[src/rtl/switch_packet_tx_if.sv]
// Job, data-nibble and result handshakes between the array
// controller and the switch packet transmitter.
interface switch_packet_tx_if;
  logic       cmd_valid;
  logic       cmd_ready;
  logic [1:0] cmd_tile;
  logic       cmd_op;
  logic [3:0] cmd_weight;
  logic [1:0] cmd_next;
  logic [3:0] cmd_count;
  logic       din_valid;
  logic       din_ready;
  logic [3:0] din;
  logic       res_valid;
  logic       res_ready;
  logic [7:0] res_data;

  modport master (
    output cmd_valid, cmd_tile, cmd_op,
    output cmd_weight, cmd_next, cmd_count,
    output din_valid, din, res_ready,
    input  cmd_ready, din_ready,
    input  res_valid, res_data
  );

  modport slave (
    input  cmd_valid, cmd_tile, cmd_op,
    input  cmd_weight, cmd_next, cmd_count,
    input  din_valid, din, res_ready,
    output cmd_ready, din_ready,
    output res_valid, res_data
  );
endinterface

[src/rtl/switch_packet_tx.sv]
// Serialises weight/config/data packets onto the 8-bit
// switch bus of a compute tile and returns each tile result.
module switch_packet_tx #(
  parameter int NUM_TILES  = 4,
  parameter int RESULT_LAT = 2,
  parameter int MAX_BURST  = 15
) (
  input  logic                clk,
  input  logic                rst_n,
  switch_packet_tx_if.slave   s,
  output logic [7:0]          tx_data,
  output logic [1:0]          tile_sel,
  input  logic [7:0]          tile_res,
  output logic                busy
);

  localparam int RW = $clog2(MAX_BURST + 1);

  typedef enum logic [2:0] {
    S_IDLE, S_WEIGHT, S_CONFIG,
    S_DATA, S_WAIT, S_RESULT
  } state_t;

  state_t         state;
  logic [1:0]     j_tile;
  logic           j_op;
  logic [3:0]     j_w;
  logic [1:0]     j_next;
  logic           j_skip_c;
  logic [RW-1:0]  remain;
  logic [3:0]     wcnt;
  logic           res_valid;
  logic [7:0]     res_data;

  logic [NUM_TILES-1:0] c_valid;
  logic [3:0]           c_w    [NUM_TILES];
  logic                 c_op   [NUM_TILES];
  logic [1:0]           c_next [NUM_TILES];

  logic skip_w, skip_c;

  assign skip_w = c_valid[s.cmd_tile]
               && c_w[s.cmd_tile] == s.cmd_weight;
  assign skip_c = c_valid[s.cmd_tile]
               && c_op[s.cmd_tile] == s.cmd_op
               && c_next[s.cmd_tile] == s.cmd_next;

  assign s.cmd_ready = (state == S_IDLE);
  assign s.din_ready = (state == S_DATA);
  assign s.res_valid = res_valid;
  assign s.res_data  = res_data;
  assign busy        = (state != S_IDLE);

  // tx_data is only ever loaded with a packet, never cleared
  // outside reset: a stray 8'h00 would zero the tile weight.
  always_ff @(posedge clk or negedge rst_n) begin
    if (!rst_n) begin
      state     <= S_IDLE;
      tx_data   <= 8'h00;
      tile_sel  <= 2'd0;
      res_data  <= 8'h00;
      res_valid <= 1'b0;
      j_tile    <= 2'd0;
      j_op      <= 1'b0;
      j_w       <= 4'd0;
      j_next    <= 2'd0;
      j_skip_c  <= 1'b0;
      remain    <= '0;
      wcnt      <= 4'd0;
      c_valid   <= '0;
      for (int i = 0; i < NUM_TILES; i++) begin
        c_w[i]    <= 4'd0;
        c_op[i]   <= 1'b0;
        c_next[i] <= 2'd0;
      end
    end else begin
      unique case (state)
        S_IDLE: begin
          if (s.cmd_valid) begin
            j_tile   <= s.cmd_tile;
            j_op     <= s.cmd_op;
            j_w      <= s.cmd_weight;
            j_next   <= s.cmd_next;
            j_skip_c <= skip_c;
            remain   <= RW'(s.cmd_count);
            if (!skip_w)
              state <= S_WEIGHT;
            else if (!skip_c)
              state <= S_CONFIG;
            else if (s.cmd_count != 4'd0)
              state <= S_DATA;
          end
        end
        S_WEIGHT: begin
          tx_data     <= {4'b0000, j_w};
          tile_sel    <= j_tile;
          c_w[j_tile] <= j_w;
          if (!j_skip_c)
            state <= S_CONFIG;
          else if (remain != '0)
            state <= S_DATA;
          else
            state <= S_IDLE;
        end
        S_CONFIG: begin
          tx_data          <= {2'b01, j_next, 3'b000, j_op};
          tile_sel         <= j_tile;
          c_valid[j_tile]  <= 1'b1;
          c_op[j_tile]     <= j_op;
          c_next[j_tile]   <= j_next;
          state <= (remain != '0) ? S_DATA : S_IDLE;
        end
        S_DATA: begin
          if (s.din_valid) begin
            tx_data  <= {4'b1000, s.din};
            tile_sel <= j_tile;
            remain   <= remain - 1'b1;
            wcnt     <= 4'(RESULT_LAT - 1);
            state    <= S_WAIT;
          end
        end
        S_WAIT: begin
          if (wcnt == 4'd0) begin
            res_data  <= tile_res;
            res_valid <= 1'b1;
            state     <= S_RESULT;
          end else begin
            wcnt <= wcnt - 4'd1;
          end
        end
        S_RESULT: begin
          if (s.res_ready) begin
            res_valid <= 1'b0;
            state <= (remain != '0) ? S_DATA : S_IDLE;
          end
        end
        default: state <= S_IDLE;
      endcase
    end
  end

endmodule

[src/flat_wrapper.sv]
// flat-port wrapper written by rule: the top's interface ports become plain ports
module switch_packet_tx_flat 
#(
  parameter int NUM_TILES  = 4,
  parameter int RESULT_LAT = 2,
  parameter int MAX_BURST  = 15
)
  (clk, rst_n, tx_data, tile_sel, tile_res, busy, s_cmd_valid, s_cmd_tile, s_cmd_op, s_cmd_weight, s_cmd_next, s_cmd_count, s_din_valid, s_din, s_res_ready, s_cmd_ready, s_din_ready, s_res_valid, s_res_data);
  switch_packet_tx_if s_i ();
  input  logic clk;
  input  logic rst_n;
  output logic [7:0] tx_data;
  output logic [1:0] tile_sel;
  input  logic [7:0] tile_res;
  output logic busy;
  input wire logic [$bits(s_i.cmd_valid)-1:0] s_cmd_valid;
  input wire logic [$bits(s_i.cmd_tile)-1:0] s_cmd_tile;
  input wire logic [$bits(s_i.cmd_op)-1:0] s_cmd_op;
  input wire logic [$bits(s_i.cmd_weight)-1:0] s_cmd_weight;
  input wire logic [$bits(s_i.cmd_next)-1:0] s_cmd_next;
  input wire logic [$bits(s_i.cmd_count)-1:0] s_cmd_count;
  input wire logic [$bits(s_i.din_valid)-1:0] s_din_valid;
  input wire logic [$bits(s_i.din)-1:0] s_din;
  input wire logic [$bits(s_i.res_ready)-1:0] s_res_ready;
  output wire logic [$bits(s_i.cmd_ready)-1:0] s_cmd_ready;
  output wire logic [$bits(s_i.din_ready)-1:0] s_din_ready;
  output wire logic [$bits(s_i.res_valid)-1:0] s_res_valid;
  output wire logic [$bits(s_i.res_data)-1:0] s_res_data;
  assign s_i.cmd_valid = s_cmd_valid;
  assign s_i.cmd_tile = s_cmd_tile;
  assign s_i.cmd_op = s_cmd_op;
  assign s_i.cmd_weight = s_cmd_weight;
  assign s_i.cmd_next = s_cmd_next;
  assign s_i.cmd_count = s_cmd_count;
  assign s_i.din_valid = s_din_valid;
  assign s_i.din = s_din;
  assign s_i.res_ready = s_res_ready;
  assign s_cmd_ready = s_i.cmd_ready;
  assign s_din_ready = s_i.din_ready;
  assign s_res_valid = s_i.res_valid;
  assign s_res_data = s_i.res_data;
  switch_packet_tx #(.NUM_TILES(NUM_TILES), .RESULT_LAT(RESULT_LAT), .MAX_BURST(MAX_BURST)) u_core (.clk(clk), .rst_n(rst_n), .s(s_i), .tx_data(tx_data), .tile_sel(tile_sel), .tile_res(tile_res), .busy(busy));
endmodule
[config.mk]
export PLATFORM = asap7
export DESIGN_NAME = switch_packet_tx_flat
export DESIGN_NICKNAME = d
export VERILOG_FILES = /design/src/rtl/switch_packet_tx_if.sv /design/src/rtl/switch_packet_tx.sv /design/src/flat_wrapper.sv
export SDC_FILE = /design/constraint.sdc
export NUM_CORES = 1
export LEC_CHECK = 0
export BUFFER_PORTS_ARGS = -buffer_cell BUFx2_ASAP7_75t_R
export CAP_MARGIN = 20
export CORE_MARGIN = 1.5
export CORE_UTILIZATION = 60
export CORNER = BC
export DETAILED_ROUTE_END_ITERATION = 6
export PLACE_DENSITY = 0.81
export SLEW_MARGIN = 20
export SYNTH_ARGS = -nofsm -noshare
export SYNTH_HDL_FRONTEND = slang
export SYNTH_SLANG_ARGS = --single-unit
[constraint.sdc]
# times in ps, capacitances in fF
create_clock -name clk -period 385 [get_ports clk]
set_input_delay 77 -clock clk [delete_from_list [all_inputs] [get_ports clk]]
set_output_delay 77 -clock clk [all_outputs]
set_load 3 [all_outputs]
==> results of run 1 <==
-- layer usage --
layer	share of wire, %	vias up	GRT usage (%)
M1	-	1529	-
M2	36	2249	18.0
M3	52	237	18.2
M4	8.2	40	1.66
M5	3.6	0	2.77
M6	0	0	0
M7	0	-	0
-- critical path, stage by stage, from the launching register on --
cell and delay [ps]:
DFFASRHQNx1 64, INVx1 32, AND3x1 49, BUFx2 27
-- logic make-up (layout without fill, tap and decap cells) --
| group | count (synthesis) | in the layout | share of synthesized area (%) |
|---|---|---|---|
| flip-flops | 72 | 72 | 46.5 |
| AND/OR/NAND/NOR | 134 | 134 | 20.5 |
| other | 1 | 72 | 0.0746 |
| AO/OA/AOI/OAI | 128 | 128 | 24.8 |
| XOR/XNOR | 7 | 7 | 1.91 |
| buffers and inverters | 66 | 115 | 6.24 |
-- sequential cells by signal, summed over array words and instances (netlist names) --
| register | cells |
|---|---|
| u_core.c_next | 8 |
| u_core.c_op | 4 |
| u_core.c_valid | 4 |
| u_core.c_w | 16 |
| u_core.j_next | 2 |
| u_core.j_op | 1 |
| u_core.j_skip_c | 1 |
| u_core.j_tile | 2 |
| u_core.j_w | 4 |
| u_core.remain | 4 |
| u_core.s.res_data | 8 |
| u_core.s.res_valid | 1 |
| u_core.state | 3 |
| u_core.tile_sel | 2 |
| u_core.tx_data | 8 |
| u_core.wcnt | 4 |
-- Yosys cell counts (all sizes together) --
cell type  number  share of area [%]
AO32            3               0.60
NOR3            2               0.55
BUF            20                2.7
DFFASRHQN      72                 47
TIEHI           1              0.075
INV            46                3.5
AND3           16                2.4
NAND2          31                4.6
XNOR2           3               0.82
AND4            3               0.55
AO21           47                7.0
OA211           8                1.6
OR4             1               0.17
AO211           4                1.6
NOR2           20                3.0
OR3            15                2.2
AO221           1               0.25
OA221           1               0.40
AND2           37                5.6
OR2             9                1.3
XOR2            4                1.1
AOI211          4                1.2
OA22            1               0.25
OA31            1               0.37
AO222           4                1.2
OA21           23                4.0
AOI21          23                4.6
OAI21           7                1.4
AOI221          1               0.35
-- final cells by class --
type,instances,area (um^2)
tie,72,3.15
sequential,72,27.3
tap,72,2.10
fill,499,27.8
inverter,46,2.07
timing repair buffer,53,3.89
clock buffer,11,1.12
clock inverter,5,0.437
multi-input combinational,269,27.6
-- worst min-delay path by stage --
stage,startpoint,end
4_1_cts,u_core.c_valid[2],u_core.c_valid[2]
3_5_place_dp,u_core.c_valid[2],u_core.c_valid[2]
3_3_place_gp,u_core.c_valid[2],u_core.c_valid[2]
5_1_grt,tile_res[4],u_core.s.res_data[4]
6_report,u_core.c_valid[2],u_core.c_valid[2]
2_1_floorplan,u_core.c_valid[2],u_core.c_valid[2]
-- cell usage in the layout (no fill, tap or decap), drive strengths merged, types with 16 or more instances in the layout --
cell,Yosys,final
OA21,23,23
AND3,16,16
DFFASRHQN,72,72
BUF,20,64
TIEHI,1,72
AND2,37,37
NOR2,20,20
INV,46,51
NAND2,31,31
AO21,47,47
AOI21,23,23
-- through the flow --
step / power, mW / utilization (%)
5_1_grt: 1.61 / 70.9
3_5_place_dp: 1.38 / 69.2
4_1_cts: 1.56 / 70.9
6_report: 1.56 / 70.9
2_1_floorplan: 1.27 / -
3_3_place_gp: 1.37 / 69.2
-- power by group through the flow --
stage                     clock network (mW)  logic [mW]  registers, mW
final                                  0.184       0.746          0.628
after detailed placement                   0       0.745          0.635
after global placement                     0       0.734          0.633
after global routing                   0.194       0.779          0.636
after floorplan                            0       0.675          0.591
after CTS                              0.185       0.746          0.626
==> metrics, run 1 <==
Final Hold Viols 0; flop and latch count out of synthesis 72; number of warning messages in the yosys log 1; Required @ worst endpoint 308 ps; die height 12.9 um; Switch Pwr 0.622 mW; worst-case headroom to the max-slew limit 61.2%; Arrival @ worst endpoint 221 ps; share of power burned in combinational logic 47.9%; Worst Hold Depth 1; setup skew after layout 5.25 ps; Int Pwr 0.936 mW; setup bufs post-CTS 0; worst hold slack 37.7 ps; clock tree root driver cell BUFx2; FMAX 3.35 GHz; post-route cell area 67.7 um^2; Static Leakage 31.8 nW; number of hold buffers added after cts 0; placed cell areas 66.1 um^2; clock share of power 11.8%; leftover overflow at the end of global routing 0; least setup slack across all paths after layout 86.6 ps; sort of element at the end of the critical path output pin; final wirelength 1120 um; average instance area after synthesis 0.144 um^2; cell count after synthesis 408; R2R depth 6; final-report max-slew violation count 0; clock-pin slew of the registers on the worst-case setup and hold paths 28 ps; setup repair after global routing missed its margin false; DR WL/cell 1.87 um; CTS sink count 72; detailed placement HPWL 870 um; drt initial violations 122; maximum number of pins on one net before global-route repair 40; H-tree Lvls 3; DIE WIDTH 12.9 um; first element of the critical path u_core.state[1]; worst-path fanout max 11; initial core utilization 61.4%; Final Wtd Congestion 0.564; final std cells w/o fill 600; worst setup slack for register-to-register paths 151 ps; Clock Latency Late Sink 48 ps; Worst R2R End u_core.remain[0]; standard-cell rows 36; DR pass1 iterations 4; sequential fraction of design power 40.3%; transition time at the pin with the least slew margin 124 ps; area of the mapped netlist 58.6 um^2; final antenna diode count 0; core region area 95.5 um^2; Critical Path Start Type register; critical path start-end classification register to output pin; length of routed wiring on M2 401 um; cell count after placement 584; fin crit period 298 ps; total of endpoints with negative setup slack in the final report 0; Cell Pwr Density 23,000 mW/mm^2; proportion of synthesized chip area in sequential cells 46.5%; total via count in the routed design 4,055; Detail Route Antenna Nets 0; maximum buffer depth of the clock tree 2; area enclosed by the die boundary 166 um^2; vias in the first global route 3,770; number of primary I/O pins 52; post-cts gate resize count 0; M3 wire len 590 um; total global routing track utilization 8.38%; global-route wire length before repair 1800 um; IR Drop Worst-Case VDD 0.00642 V; share of the cycle needed by the critical path after routing 77.5%; run status completed; number of buffers created by CTS 9; count of distinct cell types in the synthesized netlist 35; setup tns final 0 ps; vias per std cell 6.76; fraction of final layout cells sized beyond drive strength 1 31.6%; Worst setup endpoint s_din_ready; count of unresolved DRC violations after routing 0; port buffer count 51; signed area change from the synthesized netlist to the final layout 15.5%; M4 wire length 92 um; pre-CTS worst setup slack 87.8 ps; switching power share of the total 39.9%; clock tree from TritonCTS done; number of maximum-capacitance violations 0; # nets final 553; type of the tightest min-delay check register to register; reg2reg start u_core.state[2]
Power figures use the tool's default switching activity.
==> run 2: changes to the inputs <==
--- a/config.mk
+++ b/config.mk
@@ -8,10 +8,10 @@
 export BUFFER_PORTS_ARGS = -buffer_cell BUFx2_ASAP7_75t_R
 export CAP_MARGIN = 20
 export CORE_MARGIN = 1.5
-export CORE_UTILIZATION = 60
+export CORE_UTILIZATION = 53
 export CORNER = BC
 export DETAILED_ROUTE_END_ITERATION = 6
-export PLACE_DENSITY = 0.81
+export PLACE_DENSITY = 0.76
 export SLEW_MARGIN = 20
 export SYNTH_ARGS = -nofsm -noshare
 export SYNTH_HDL_FRONTEND = slang
==> constraint.sdc (replaced) <==
# times in ps, capacitances in fF
create_clock -name clk -period 260 [get_ports clk]
set_input_delay 52 -clock clk [delete_from_list [all_inputs] [get_ports clk]]
set_output_delay 52 -clock clk [all_outputs]
set_load 3 [all_outputs]
==> run 2 against run 1 <==
Register-to-register slack got worse by 110 ps. First-iteration DRC count up 26%. Die area is 10% higher. Via count rose by 1.1%. Critical endpoint is now s_cmd_ready. Highest routed layer unchanged.
==> metrics, run 2 (synthesis results as in run 1) <==
run status completed (unchanged); Detail Route Antenna Nets 0 (unchanged); commonest cells after routing, fill and taps aside DFFASRHQNx1 (72), TIEHIx1 (72), BUFx2 (61), AO21x1 (47), INVx1 (44) (was DFFASRHQNx1 (72), TIEHIx1 (72), BUFx2 (60), AO21x1 (47), INVx1 (44)); initial core utilization 54.6% (was 61.4%); signed area change from the synthesized netlist to the final layout 16.8% (was 15.5%); sort of element at the end of the critical path output pin (unchanged); M4 wire length 77 um (was 92 um); number of buffers created by CTS 9 (unchanged); global-route wire length before repair 1850 um (was 1800 um); area enclosed by the die boundary 183 um^2 (was 166 um^2); Arrival @ worst endpoint 195 ps (was 221 ps); critical path start-end classification register to output pin (unchanged); setup repair after global routing missed its margin false (unchanged); transition time at the pin with the least slew margin 86.4 ps (was 124 ps); Final Hold Viols 0 (unchanged); total global routing track utilization 7.89% (was 8.38%); FMAX 4.05 GHz; number of maximum-capacitance violations 0 (unchanged); maximum number of pins on one net before global-route repair 31 (was 40); number of primary I/O pins 52 (unchanged); detailed placement HPWL 904 um (was 870 um); Required @ worst endpoint 208 ps (was 308 ps); M3 wire len 597 um (was 590 um); setup skew after layout 4.26 ps (was 5.25 ps); vias per std cell 6.72 (was 6.76); fraction of final layout cells sized beyond drive strength 1 32.4% (was 31.6%); total via count in the routed design 4,100 (was 4,055); type of the tightest min-delay check input pin to async pin (was register to register); # nets final 559 (was 553); CTS sink count 72 (unchanged); clock tree from TritonCTS done (unchanged); Cell Pwr Density 33,900 mW/mm^2 (was 23,000 mW/mm^2); final-report max-slew violation count 0 (unchanged); total of endpoints with negative setup slack in the final report 0 (unchanged); DR WL/cell 1.88 um (was 1.87 um); die height 13.5 um (was 12.9 um); DIE WIDTH 13.5 um (was 12.9 um); clock tree root driver cell BUFx2 (unchanged); count of unresolved DRC violations after routing 0 (unchanged); Final Wtd Congestion 0.547 (was 0.564); final wirelength 1150 um (was 1120 um); standard-cell rows 38 (was 36); setup bufs post-CTS 0 (unchanged); final antenna diode count 0 (unchanged); register containing the most flip-flops in the final layout u_core.c_w (unchanged); Clock Latency Late Sink 48 ps (about the same); IR Drop Worst-Case VDD 0.0112 V (was 0.00642 V); R2R depth 7 (was 6); number of hold buffers added after cts 0 (unchanged); share of the cycle needed by the critical path after routing 95.1%; post-cts gate resize count 0 (unchanged); number of filler instances in the final layout 579 (was 499); port buffer count 51 (unchanged); clock-pin slew of the registers on the worst-case setup and hold paths 28 ps (about the same); Static Leakage 32.4 nW (was 31.8 nW); maximum buffer depth of the clock tree 2 (unchanged); drt initial violations 154 (was 122); placed cell areas 66.8 um^2 (was 66.1 um^2); vias in the first global route 3,792 (was 3,770); H-tree Lvls 3 (unchanged); DR pass1 iterations 2 (was 4); leftover overflow at the end of global routing 0 (unchanged); reg2reg start u_core.state[1] (was u_core.state[2]); post-route cell area 68.5 um^2 (was 67.7 um^2); Critical Path Start Type register (unchanged); setup tns final 0 ps (unchanged); core region area 107 um^2 (was 95.5 um^2); Largest register FFs 16 (unchanged); worst-case headroom to the max-slew limit 73.0% (was 61.2%); length of routed wiring on M2 429 um (was 401 um); first element of the critical path u_core.state[0] (was u_core.state[1]); fin crit period 247 ps; worst-path fanout max 8 (was 11)
==> run 2: power breakdown <==
| group | internal, mW | total, mW | switching (mW) |
|---|---|---|---|
| clock | 0.128 | 0.283 | 0.155 |
| sequential | 0.713 | 0.922 | 0.209 |
| combinational | 0.566 | 1.12 | 0.553 |
| total | 1.41 | 2.32 | 0.916 |
==> run 2: path summary, 6_finish.rpt <==
path,end,slack [ps]
min in group clk,u_core.s.res_data[6],14
setup / recovery,s_cmd_ready,13
setup reg to reg,u_core.state[0],38
hold reg to reg,u_core.c_valid[2],38
max in group asynchronous,u_core.c_w[11],181
hold / removal,u_core.s.res_data[0],10
==> run 2: layer usage <==
metal	track usage [%]	up-vias	share of wire [%]
M7	0	-	0
M6	0	0	0
M5	3.01	0	3.8
M4	1.44	45	6.7
M3	16.6	218	52
M2	17.4	2296	37
M1	-	1541	-
==> run 2: critical path: stages (launching register included) <==
cell	delay, ps
DFFASRHQNx1	64
NAND2x1	29
OR2x2	26
INVx4	9
BUFx2	18
==> run 2: layout make-up <==
cell class,count,area (um^2),area share (%)
Multi-Input combinational cell,269,27.6,40.4
Sequential cell,72,27.3,39.9
Timing Repair Buffer,59,4.48,6.54
Tie cell,72,3.15,4.60
Tap cell,76,2.22,3.24
Inverter,46,2.07,3.02
Clock buffer,13,1.37,2.00
Clock inverter,3,0.262,0.383
==> run 2: through the flow <==
step	hold slack, ps	setup WS (ps)	instances	total power [mW]	utilization, %
floorplan	35.1	38.9	479	1.88	-
global placement	37.0	13.3	594	2.03	62.2
detailed placement	37.1	11.6	594	2.05	62.2
CTS	10.3	12.3	610	2.33	63.7
global route	7.34	3.64	610	2.41	63.7
finish	9.69	12.8	610	2.32	63.7
